## src/rtl/systolic_pkg.sv

```systemverilog
// rtl/systolic_pkg.sv - shared constants and state encoding for the 4x4 systolic sequencer
package systolic_pkg;

    // Array edge length; the array is always square 4x4
    localparam int N                    = 4;
    localparam int NE                   = N * N;

    // Default operand and accumulator widths
    localparam int DW_DEFAULT           = 8;
    localparam int RW_DEFAULT           = 16;

    // A full skewed wavefront of an NxN operand pair takes 2N-1 steps
    localparam int FEED_STEPS           = 2 * N - 1;

    // Zero-feed cycles so the last product reaches the far corner PE
    localparam int DRAIN_CYCLES_DEFAULT = N - 1;

    // Step counter width; shared by the feed and drain phases
    localparam int STEP_W               = 4;

    typedef enum logic [2:0] {
        IDLE,
        CLEAR,
        FEED,
        DRAIN,
        CAPTURE
    } state_t;

endpackage

```

## src/rtl/systolic_ctrl_if.sv

```systemverilog
// rtl/systolic_ctrl_if.sv - host and array-side signal bundle of the systolic sequencer
interface systolic_ctrl_if #(
    parameter int DW = 8,
    parameter int RW = 16
);

    // Host operand write port
    logic             wr_en;
    logic             wr_sel;
    logic [3:0]       wr_addr;
    logic [DW-1:0]    wr_data;

    // Host control and status
    logic             start;
    logic             busy;
    logic             done;
    logic [16*RW-1:0] c_out;

    // Array side
    logic             arr_clr;
    logic [4*DW-1:0]  a_feed;
    logic [4*DW-1:0]  b_feed;
    logic [16*RW-1:0] r_in;

    // Host plus array model: drives operands, start and accumulators
    modport master (
        output wr_en, wr_sel, wr_addr, wr_data, start, r_in,
        input  busy, done, c_out, arr_clr, a_feed, b_feed
    );

    // Sequencer side
    modport slave (
        input  wr_en, wr_sel, wr_addr, wr_data, start, r_in,
        output busy, done, c_out, arr_clr, a_feed, b_feed
    );

endinterface

```

## src/rtl/systolic_skew_mux.sv

```systemverilog
// rtl/systolic_skew_mux.sv - combinational skewed wavefront selector for A rows and B columns
module systolic_skew_mux
    import systolic_pkg::*;
#(
    parameter int DW = DW_DEFAULT
) (
    input  logic [STEP_W-1:0] step,
    input  logic [NE*DW-1:0]  mem_a,
    input  logic [NE*DW-1:0]  mem_b,
    output logic [N*DW-1:0]   a_lanes,
    output logic [N*DW-1:0]   b_lanes
);

    // Lane i is delayed by i steps: row i carries A[i][t-i], column i carries B[t-i][i], zero outside the band
    always_comb begin
        a_lanes = '0;
        b_lanes = '0;
        for (int i = 0; i < N; i++) begin
            if ((int'(step) >= i) && ((int'(step) - i) < N)) begin
                a_lanes[DW*i +: DW] = mem_a[DW*(i*N + (int'(step) - i)) +: DW];
                b_lanes[DW*i +: DW] = mem_b[DW*((int'(step) - i)*N + i) +: DW];
            end
        end
    end

endmodule

```

## src/rtl/systolic_ctrl.sv

```systemverilog
// rtl/systolic_ctrl.sv - sequencer that clears, feeds, drains and captures a 4x4 output-stationary array
module systolic_ctrl
    import systolic_pkg::*;
#(
    parameter int DW           = DW_DEFAULT,
    parameter int RW           = RW_DEFAULT,
    parameter int DRAIN_CYCLES = DRAIN_CYCLES_DEFAULT
) (
    input  logic          clk,
    input  logic          rst_n,
    systolic_ctrl_if.slave bus
);

    state_t                state_q,    state_d;
    logic [STEP_W-1:0]     step_q,     step_d;
    logic [NE*DW-1:0]      mem_a_q,    mem_a_d;
    logic [NE*DW-1:0]      mem_b_q,    mem_b_d;
    logic [N*DW-1:0]       a_feed_q,   a_feed_d;
    logic [N*DW-1:0]       b_feed_q,   b_feed_d;
    logic                  arr_clr_q,  arr_clr_d;
    logic                  done_q,     done_d;
    logic [NE*RW-1:0]      c_out_q,    c_out_d;

    logic [N*DW-1:0]       mux_a;
    logic [N*DW-1:0]       mux_b;

    // The mux looks at the step the array will see next cycle so the feed lanes can be registered
    systolic_skew_mux #(
        .DW (DW)
    ) u_skew_mux (
        .step    (step_d),
        .mem_a   (mem_a_q),
        .mem_b   (mem_b_q),
        .a_lanes (mux_a),
        .b_lanes (mux_b)
    );

    // Next-state and step counter; the counter is reused for feed steps and drain cycles
    always_comb begin
        state_d = state_q;
        step_d  = step_q;
        case (state_q)
            IDLE: begin
                if (bus.start) begin
                    state_d = CLEAR;
                    step_d  = '0;
                end
            end
            CLEAR: begin
                state_d = FEED;
                step_d  = '0;
            end
            FEED: begin
                if (step_q == STEP_W'(FEED_STEPS - 1)) begin
                    state_d = DRAIN;
                    step_d  = '0;
                end else begin
                    step_d  = step_q + 1'b1;
                end
            end
            DRAIN: begin
                if (step_q == STEP_W'(DRAIN_CYCLES - 1)) begin
                    state_d = CAPTURE;
                    step_d  = '0;
                end else begin
                    step_d  = step_q + 1'b1;
                end
            end
            CAPTURE: begin
                state_d = IDLE;
                step_d  = '0;
            end
            default: begin
                state_d = IDLE;
                step_d  = '0;
            end
        endcase
    end

    // Operand storage, feeds, clear strobe, done pulse and result capture
    always_comb begin
        mem_a_d   = mem_a_q;
        mem_b_d   = mem_b_q;
        a_feed_d  = '0;
        b_feed_d  = '0;
        arr_clr_d = 1'b0;
        done_d    = 1'b0;
        c_out_d   = c_out_q;

        // Host writes only land while idle so a running multiply sees frozen operands
        if ((state_q == IDLE) && bus.wr_en) begin
            if (bus.wr_sel) begin
                mem_b_d[DW*bus.wr_addr +: DW] = bus.wr_data;
            end else begin
                mem_a_d[DW*bus.wr_addr +: DW] = bus.wr_data;
            end
        end

        if (state_d == FEED) begin
            a_feed_d = mux_a;
            b_feed_d = mux_b;
        end

        arr_clr_d = (state_d == CLEAR);

        if (state_q == CAPTURE) begin
            c_out_d = bus.r_in;
            done_d  = 1'b1;
        end
    end

    // State and datapath registers
    always_ff @(posedge clk or negedge rst_n) begin
        if (!rst_n) begin
            state_q   <= IDLE;
            step_q    <= '0;
            mem_a_q   <= '0;
            mem_b_q   <= '0;
            a_feed_q  <= '0;
            b_feed_q  <= '0;
            arr_clr_q <= 1'b0;
            done_q    <= 1'b0;
            c_out_q   <= '0;
        end else begin
            state_q   <= state_d;
            step_q    <= step_d;
            mem_a_q   <= mem_a_d;
            mem_b_q   <= mem_b_d;
            a_feed_q  <= a_feed_d;
            b_feed_q  <= b_feed_d;
            arr_clr_q <= arr_clr_d;
            done_q    <= done_d;
            c_out_q   <= c_out_d;
        end
    end

    assign bus.busy    = (state_q != IDLE);
    assign bus.done    = done_q;
    assign bus.arr_clr = arr_clr_q;
    assign bus.a_feed  = a_feed_q;
    assign bus.b_feed  = b_feed_q;
    assign bus.c_out   = c_out_q;

endmodule

```

## src/flat_wrapper.sv

```systemverilog
// flat-port wrapper written by rule: the top's interface ports become plain ports
module systolic_ctrl_flat import systolic_pkg::*;
#(
    parameter int DW           = DW_DEFAULT,
    parameter int RW           = RW_DEFAULT,
    parameter int DRAIN_CYCLES = DRAIN_CYCLES_DEFAULT
)
  (clk, rst_n, bus_wr_en, bus_wr_sel, bus_wr_addr, bus_wr_data, bus_start, bus_r_in, bus_busy, bus_done, bus_c_out, bus_arr_clr, bus_a_feed, bus_b_feed);
  systolic_ctrl_if #(.DW(DW), .RW(RW)) bus_i ();
  input  logic clk;
  input  logic rst_n;
  input wire logic [$bits(bus_i.wr_en)-1:0] bus_wr_en;
  input wire logic [$bits(bus_i.wr_sel)-1:0] bus_wr_sel;
  input wire logic [$bits(bus_i.wr_addr)-1:0] bus_wr_addr;
  input wire logic [$bits(bus_i.wr_data)-1:0] bus_wr_data;
  input wire logic [$bits(bus_i.start)-1:0] bus_start;
  input wire logic [$bits(bus_i.r_in)-1:0] bus_r_in;
  output wire logic [$bits(bus_i.busy)-1:0] bus_busy;
  output wire logic [$bits(bus_i.done)-1:0] bus_done;
  output wire logic [$bits(bus_i.c_out)-1:0] bus_c_out;
  output wire logic [$bits(bus_i.arr_clr)-1:0] bus_arr_clr;
  output wire logic [$bits(bus_i.a_feed)-1:0] bus_a_feed;
  output wire logic [$bits(bus_i.b_feed)-1:0] bus_b_feed;
  assign bus_i.wr_en = bus_wr_en;
  assign bus_i.wr_sel = bus_wr_sel;
  assign bus_i.wr_addr = bus_wr_addr;
  assign bus_i.wr_data = bus_wr_data;
  assign bus_i.start = bus_start;
  assign bus_i.r_in = bus_r_in;
  assign bus_busy = bus_i.busy;
  assign bus_done = bus_i.done;
  assign bus_c_out = bus_i.c_out;
  assign bus_arr_clr = bus_i.arr_clr;
  assign bus_a_feed = bus_i.a_feed;
  assign bus_b_feed = bus_i.b_feed;
  systolic_ctrl #(.DW(DW), .RW(RW), .DRAIN_CYCLES(DRAIN_CYCLES)) u_core (.clk(clk), .rst_n(rst_n), .bus(bus_i));
endmodule
```

## config.mk

```make
export PLATFORM = ihp-sg13g2
export DESIGN_NAME = systolic_ctrl_flat
export DESIGN_NICKNAME = d
export VERILOG_FILES = /design/src/rtl/systolic_pkg.sv /design/src/rtl/systolic_ctrl_if.sv /design/src/rtl/systolic_skew_mux.sv /design/src/rtl/systolic_ctrl.sv /design/src/flat_wrapper.sv
export SDC_FILE = /design/constraint.sdc
export NUM_CORES = 1
export LEC_CHECK = 0
export BUFFER_PORTS_ARGS = -buffer_cell sg13g2_buf_4
export CORE_ASPECT_RATIO = 2
export CORE_MARGIN = 22
export CORE_UTILIZATION = 42
export CTS_CLUSTER_DIAMETER = 150
export DETAILED_ROUTE_END_ITERATION = 16
export HOLD_SLACK_MARGIN = 0.15
export PLACE_DENSITY = 0.68
export SLEW_MARGIN = 20
export SYNTH_ARGS = -nofsm -noshare
export SYNTH_HDL_FRONTEND = slang
export SYNTH_SLANG_ARGS = --single-unit
```

## constraint.sdc

```tcl
create_clock -name clk -period 1.51 [get_ports clk]
set_clock_uncertainty 0.1 [all_clocks]
set_input_delay 0.3775 -clock clk [delete_from_list [all_inputs] [get_ports clk]]
set_output_delay 0.3775 -clock clk [all_outputs]
set_load 0.01 [all_outputs]
```

==> run summary, run 1 <==
Across the placement rows, the number of tap cells is 0. The number of max-fanout violations in the final report was 1. The number of different library cells in the post-synthesis netlist is 38. IR analysis of the VDD net gives a maximum drop of 0.02325 V. The residual antenna-violating net count after detailed routing is 0. 0 antenna diodes ended up in the layout. The number of port buffers is between 500 and 600. The instance count of the mapped netlist is roughly 1700. The finished layout holds between 2000 and 3000 standard cells, fillers aside. The DRC marker count from the first detailed-route iteration came out at around 1200. The die footprint came out at around 140000 um2.

The worst setup path is of the reg2reg kind. The total via count in the routed design is about 19000. The number of maximum-capacitance violations is 0. For the worst-skew pair, the clock arrives at the later sink with an insertion delay of about 0.33 ns. The clock sink count is about 590. The synthesized netlist occupies a cell area of between 40000 and 50000 um2. The deepest level of the CTS H-tree came out at 4. The flow ran to the end, but the final reports show violations. The share of final-layout standard cells stronger than drive strength 1 came out at 0.3419. The floorplan row count is between 100 and 150. The via count of the first global-routing pass is around 20000. The analysis attributes to cell leakage a power of roughly 3300 nW. The prevailing post-synth register cell is sg13g2_dfrbpq_1.

TritonCTS built the clock tree. The total wire length came out at 138300 um. The worst path required time is 1.61 ns. The y dimension of the die is between 500 and 600 um. At the worst endpoint, the arrival time is roughly 1.6 ns.

The core region is 106700 um2. The number of clock buffers inserted by TritonCTS is a little over 90. In this design, the stage delay of the slowest critical-path cell is roughly 0.21 ns. The post-placement setup slack came out at -0.1812 ns. The synthesized net count came out at between 1500 and 2000.

Setup repair after global routing could not meet its margin everywhere. The accumulated negative setup slack is -0.02957 ns. The Yosys warning count is 1. The final hold slack came out at approximately 0.19 ns. The checks that failed: max-fanout violations, negative setup slack. CTS placed an instance of sg13g2_buf_16 at the clock tree root. The capturing element type of the critical path is a flop. Entering global routing, the biggest net connects 17 pins. The top cell types in the final layout, fill and taps aside, are sg13g2_buf_4 (643), sg13g2_dfrbpq_1 (580), sg13g2_mux2_1 (548), sg13g2_dlygate4sd3_1 (260), sg13g2_buf_1 (159).

The library cell used most frequently in the layout, excluding fill and tap cells, is sg13g2_buf_4. The pin slew with the least headroom to its limit is around 0.64 ns. The share of the core filled with cells in the final layout came out at 0.6142. The share of the Yosys chip area taken by registers is 0.6362. The total power density per cell area is 844.6 nW/um2. The cell total after placement is approximately 2500. The chip width is about 280 um. The biggest fanout along the worst timing path is 7. The half-perimeter wire length after placement is 104300 um.

The final critical-path setup slack came out at -0.02236 ns. For this run, design rule violations remaining after detail routing come to 0. The starting density of the core is 0.4222. The register area came out at 28670 um2. The total count of max-transition violations in the final report came out at 0. Across every metal layer, demand over resource in global routing totals 0.1270. The path class of the lowest-slack min-delay path is reg2reg. 596 I/O pins were placed. The number of flip-flops and latches in the synthesized netlist came out at 585. STA classifies the critical path startpoint as a flop. The multi-input combinational cells in the finished layout cover a total of 14290 um2.

The most common cell type on the critical path is sg13g2_buf_1. The average wire per cell in the routed design came out at approximately 48 um. The signed area change from the synthesized netlist to the final layout came out at 45.47%. The number of failing hold endpoints at the final stage is 0. The first global-routing pass estimated around 190000 um of wire. The combined buffer and inverter count along the critical path came out at 5. The detail-routed via count per cell came out at about 6.6. The ratio of final minimum period to clock period is 1.015. The placer's final routability congestion estimate came out at ~0.69. The largest individual stage delay along the critical path comes from the cell sg13g2_dfrbpq_2. The initial antenna violation count is 1. Derived from the worst setup path, the maximum achievable clock frequency is between 600 and 700 MHz. The worst max-slew margin expressed relative to the limit came out at 0.7458. In this design, the largest share of critical-path delay is due to simple AND/OR/NAND/NOR gates.

The count of TritonRoute iterations in the first routing pass is 5. The minimum clock period is approximately 1.5 ns. The mean area per synthesized cell is around 26 um2. The maximum number of buffers from clock root to sink came out at 3. The number of failing setup endpoints in the final timing report came out at 2. The clock slew seen by the registers of the worst setup and hold paths came out at 0.03 ns. The signal on the critical path passes through buf_2 -> nor4_2 -> and2_1 -> a21oi_2 -> inv_4 -> buf_16 -> and2_2 -> buf_1 -> buf_1 -> nand3_1 -> o21ai_1. The overflow left after global routing came out at 0.

The net total in the final layout came out at between 3000 and 4000. After filler insertion, the fill cell instance count of the layout stands at roughly 4600.
logic make-up (layout without fill, tap and decap cells):
group,count (synthesis),count (layout),synth area share
buffers and inverters,172,1358,0.04789
DFF,585,585,0.6362
xor gates and xnor gates,1,1,0.0003222
and+or+nand+nor,270,270,0.05176
AOI/OAI and AO/OA,101,101,0.02280
muxes,572,572,0.2410
repair_timing:
action                     in CTS  in global routing
setup buffers                  12                 11
setup endpoints to repair      89                211
hold endpoints to repair      262                  0
cloned                          0                  0
hold buffers                  260                  0
pin swaps                       7                 26
resized for setup              18                 47
stage by stage:
step	power (mW)	instance area, um2
after global routing	56.71	65530
final	55.35	65530
after floorplan	33.07	45050
after detailed placement	39.33	56260
after CTS	54.22	65130
after global placement	39.16	56230
Yosys cell counts (10+ instances only):
cell type / count / area, um2
sg13g2_a22oi_1: 41 / 444.8
sg13g2_and2_1: 10 / 90.72
sg13g2_buf_1: 27 / 196.0
sg13g2_buf_2: 81 / 734.8
sg13g2_buf_4: 18 / 261.3
sg13g2_buf_8: 30 / 707.6
sg13g2_dfrbpq_1: 585 / 28660
sg13g2_inv_1: 10 / 54.43
sg13g2_mux2_1: 548 / 9943
sg13g2_mux4_1: 24 / 914.5
sg13g2_nand2_1: 64 / 464.5
sg13g2_nand3_1: 19 / 172.4
sg13g2_nor2_1: 89 / 645.9
sg13g2_nor2b_1: 20 / 181.4
sg13g2_nor2b_2: 20 / 254.0
sg13g2_o21ai_1: 49 / 444.5
sg13g2_or2_1: 19 / 172.4
flip-flops by register name, summed over array words and instances (netlist names):
signal,flops
u_core.bus.a_feed,32
u_core.mem_a_q,128
u_core.bus.b_feed,32
u_core.state_q,3
u_core.mem_b_q,128
u_core.bus.arr_clr,1
u_core.bus.c_out,256
u_core.bus.done,1
u_core.step_q,4
final timing paths:
kind	from	endpoint	slack (ns)	cells after the start
setup / recovery	u_core.state_q[0]$_DFF_PN0_	u_core.bus.a_feed[13]$_DFF_PN0_	-0.02	11
hold / removal	u_core.mem_a_q[117]$_DFFE_PN0P_	u_core.mem_a_q[117]$_DFFE_PN0P_	0.19	2
setup reg to reg	u_core.state_q[0]$_DFF_PN0_	u_core.bus.a_feed[13]$_DFF_PN0_	-0.02	11
hold reg to reg	u_core.mem_a_q[117]$_DFFE_PN0P_	u_core.mem_a_q[117]$_DFFE_PN0P_	0.19	2
max in group asynchronous	rst_n	u_core.mem_a_q[102]$_DFFE_PN0P_	0.37	5
min in group asynchronous	rst_n	u_core.bus.b_feed[30]$_DFF_PN0_	0.34	2
cell type report:
class,instances,area share
sequential,585,0.4375
timing repair buffer,1247,0.2752
multi-input combinational,944,0.2181
clock buffer,98,0.06783
inverter,12,0.001274
clock inverter,1,0.00008306
layer usage:
metal	up-vias	wire length [um]	GRT usage
Metal5	-	77	0.0001716
Metal4	4	7001	0.01221
Metal3	643	59010	0.1886
Metal2	9449	72180	0.3224
Metal1	8829	-	-
where the power goes:
part           switching (mW)  total, mW  internal [mW]
logic                    5.99       14.9           8.88
registers                1.32       26.2           24.9
clock network            4.85       14.3           9.42
worst reg2reg max path, stage delays in order (launching register included):
cell and delay, ns:
sg13g2_dfrbpq_2 0.21, sg13g2_buf_2 0.09, sg13g2_nor4_2 0.16, sg13g2_and2_1 0.14
sg13g2_a21oi_2 0.05, sg13g2_inv_4 0.07, sg13g2_buf_16 0.09, sg13g2_and2_2 0.17
sg13g2_buf_1 0.10, sg13g2_buf_1 0.07, sg13g2_nand3_1 0.09, sg13g2_o21ai_1 0.05
(Power assumes the default switching activity.)
==> run 2: changes to the inputs <==
SETUP_SLACK_MARGIN = 0.5   (was default)
==> run 2 against run 1 <==
Net effect: the run still ends with max-fanout violations, negative setup slack unresolved; sequential power hardly changed; maximum frequency down 1.1%; core utilization increased by 3.7 points; power rose by 1.4%; critical path depth shrank 1; clock power barely moved; non-clock buffer count is 69 higher; critical path type unchanged; largest cell class unchanged; highest routed layer unchanged.
==> run summary, run 2 (same netlist as run 1, synthesis figures left out) <==
The chip width came to 275.6 um (unchanged). The launching element type of the critical path is a flop (unchanged). The average wire per cell in the routed design was 48.81 um (was 47.89 um).

The total power density per cell area is 808.0 nW/um2 (was 844.6 nW/um2). The placer's final routability congestion estimate is 0.6884 (was 0.6933). The number of failing hold endpoints at the final stage was 0 (unchanged). The number of clock buffers inserted by TritonCTS came out at 91 (unchanged). The pin slew with the least headroom to its limit is 0.6487 ns (was 0.6373 ns). The placeable core region came out at 106700 um2 (unchanged). The worst path arrival time is 1.65 ns (was 1.63 ns). The number of cells on the worst reg-to-reg path is 10 (was 11).

The power after layout came to 56.13 mW (was 55.35 mW). The routed length on Metal4 came to 7963 um (was 7001 um). The critical path capture point is u_core.bus.a_feed[17]$_DFF_PN0_ (was u_core.bus.a_feed[13]$_DFF_PN0_). The accumulated negative setup slack came out at -0.4312 ns (was -0.02957 ns). The y dimension of the die came out at 507.2 um (unchanged). The path class of the lowest-slack min-delay path is reg2reg (unchanged).

The final antenna diode count was 0 (unchanged). The library cell used as clock root buffer is sg13g2_buf_16 (unchanged). The overflow left after global routing was 0 (unchanged). The worst path required time is 1.61 ns (about the same). The static power due to leakage was 3229 nW (was 3326 nW). The footprint of the multi-input gates is 14710 um2 (was 14290 um2). The maximum VDD drop is 0.01382 V (was 0.02325 V).

The terminus of the critical flop-to-flop path is u_core.bus.a_feed[17]$_DFF_PN0_ (was u_core.bus.a_feed[13]$_DFF_PN0_). The number of port buffers was 595 (unchanged). The total wire length is 144300 um (was 138300 um). The die footprint is 139800 um2 (unchanged). The final routed DRC violation total came out at 0 (unchanged). Run status: finished with violations (unchanged). The count of TritonRoute iterations in the first routing pass was 5 (unchanged). The number of I/O pins came out at 596 (unchanged).

The number of max-fanout violations in the final report came to 1 (unchanged). The detail-routed via count per cell came out at 6.647 (was 6.555). The worst max-slew margin expressed relative to the limit came out at 0.7413 (was 0.7458). The register area came to 28670 um2 (about the same). The post-placement setup slack came out at -0.2370 ns (was -0.1812 ns). The final critical-path setup slack came out at -0.03940 ns (was -0.02236 ns). Highest-count cells in the layout ignoring fill and taps: sg13g2_buf_4 (617), sg13g2_dfrbpq_1 (578), sg13g2_mux2_1 (544), sg13g2_dlygate4sd3_1 (262), sg13g2_buf_1 (190) (was sg13g2_buf_4 (643), sg13g2_dfrbpq_1 (580), sg13g2_mux2_1 (548), sg13g2_dlygate4sd3_1 (260), sg13g2_buf_1 (159)). The capturing element type of the critical path is a flop (unchanged). The clock slew seen by the registers of the worst setup and hold paths is 0.02 ns (was 0.03 ns). The ratio of final minimum period to clock period is 1.026 (was 1.015).

The routed length on Metal2 came out at 75840 um (was 72180 um). The setup slack of the worst register-to-register path came out at -0.04 ns (was -0.02 ns). Violations in the final reports: max-fanout violations, negative setup slack (unchanged). The clock latency reported for the late side of the worst-skew pair came out at 0.33 ns (about the same).

The kind of critical path is reg2reg (unchanged). The count of filler cells inserted in the layout came out at 4214 (was 4608). The origin of the worst setup path was u_core.state_q[0]$_DFF_PN0_ (unchanged).

The deepest level of the CTS H-tree came out at 4 (unchanged). The half-perimeter wire length after placement came out at 102300 um (was 104300 um). The post-route non-filler standard cell count came to 2956 (was 2887).

The biggest fanout along the worst timing path came out at 8 (was 7). The signed area change from the synthesized netlist to the final layout came out at 54.21% (was 45.47%). The cell total after placement came out at 2492 (was 2507). The total via count in the routed design is 19650 (was 18930).

The DRC marker count from the first detailed-route iteration is 1566 (was 1228). The number of maximum-capacitance violations came out at 0 (unchanged). The number of well-tap cells placed came out at 0 (unchanged). The beginning of the worst hold path was u_core.mem_a_q[113]$_DFFE_PN0P_ (was u_core.mem_a_q[117]$_DFFE_PN0P_). The maximum number of pins on one net before global-route repair came to 17 (unchanged). The maximum number of buffers from clock root to sink came out at 3 (unchanged). The launching point of the worst reg2reg path was u_core.state_q[0]$_DFF_PN0_ (unchanged). The number of failing setup endpoints in the final timing report came out at 24 (was 2). The clock sink count came out at 585 (unchanged).

The initial antenna violation count is 2 (was 1). Setup repair after global routing missed its margin: true (unchanged). The number of flip-flops in the largest register came out at 256 (unchanged). The minimum clock period came out at 1.549 ns (was 1.532 ns).

The floorplan row count is 122 (unchanged). The clock tree from TritonCTS was built (unchanged). The global-route wire length before repair is 190100 um (was 190200 um).

The via count of the first global-routing pass is 19590 (was 19610). The most common library cell in the layout ignoring fill and taps was sg13g2_buf_4 (unchanged). The net total in the final layout is 3223 (was 3154).

The starting density of the core is 0.4222 (unchanged). The upper clock frequency limit came out at 645.4 MHz (was 652.6 MHz). The share of final-layout standard cells stronger than drive strength 1 came to 0.3867 (was 0.3419).

The total count of max-transition violations in the final report came to 0 (unchanged). The Metal3 layer wire length in the routed design came to 60480 um (was 59010 um). The residual antenna-violating net count after detailed routing came to 0 (unchanged). The total track usage is 0.1263 (was 0.1270).
run 2: cell count changes in the layout (fill, tap and decap cells not counted), moves of 4 or more:
| cell | delta |
|---|---|
| sg13g2_nand2_2 | +48 |
| sg13g2_nor2b_2 | +9 |
| sg13g2_buf_16 | +79 |
| sg13g2_buf_4 | -26 |
| sg13g2_mux2_2 | +4 |
| sg13g2_buf_1 | +31 |
| sg13g2_nand2_1 | -48 |
| sg13g2_nor2b_1 | -9 |
| sg13g2_mux2_1 | -4 |
| sg13g2_buf_8 | +14 |
| sg13g2_nor2_2 | +52 |
| sg13g2_buf_2 | -31 |
| sg13g2_nor2_1 | -52 |
run 2: area by class of cell:
class / count / area share
flip-flops and latches: 585 / 0.4127
repair buffers: 1316 / 0.3102
multi-input cells: 944 / 0.2118
clock buffers: 98 / 0.06399
inverters: 12 / 0.001254
clock inverters: 1 / 0.00007835
run 2: repair_timing:
action                                 in CTS  in global routing
setup endpoints to repair                 921                931
resized for setup                         168                169
hold buffers                              261                  1
setup buffers                              63                 40
endpoints found under the hold margin     265                  1
pin swaps                                  28                 31
run 2: how the worst min path moves through the flow:
stage / to / slack [ns] / depth (start not counted)
after floorplan: u_core.mem_a_q[112]$_DFFE_PN0P_ / 0.16 / 2
after global placement: u_core.mem_a_q[118]$_DFFE_PN0P_ / 0.18 / 2
after detailed placement: u_core.mem_a_q[113]$_DFFE_PN0P_ / 0.18 / 2
after CTS: u_core.mem_a_q[35]$_DFFE_PN0P_ / 0.15 / 2
after global routing: u_core.bus.arr_clr$_DFF_PN0_ / 0.15 / 4
final: u_core.mem_a_q[113]$_DFFE_PN0P_ / 0.19 / 2
run 2: stage by stage:
step | util | cell area, um2 | hold WS, ns
global placement | 0.5285 | 56390 | 0.1763
global route | 0.6511 | 69470 | 0.1485
finish | 0.6511 | 69470 | 0.1897
CTS | 0.6304 | 67260 | 0.1510
floorplan | - | 47460 | 0.1619
detailed placement | 0.5287 | 56410 | 0.1839
run 2: power by group:
group,internal [mW],switching [mW]
logic,9.28,6.17
clock network,9.42,4.92
registers,24.9,1.44
run 2: metal layers:
layer / share of wire / track usage / vias up
Metal1: - / - / 8993
Metal2: 0.53 / 0.3222 / 9900
Metal3: 0.42 / 0.1867 / 755
Metal4: 0.055 / 0.01165 / 2
Metal5: 0.000021 / 0 / -
run 2: critical path, cell delays in order (launching register included):
cell and delay, ns:
sg13g2_dfrbpq_2 0.26, sg13g2_xor2_1 0.17, sg13g2_buf_1 0.11, sg13g2_a21oi_2 0.07, sg13g2_a21oi_2 0.11, sg13g2_inv_4 0.10
sg13g2_buf_16 0.10, sg13g2_buf_8 0.07, sg13g2_mux2_1 0.15, sg13g2_a22oi_1 0.09, sg13g2_nor2_1 0.08
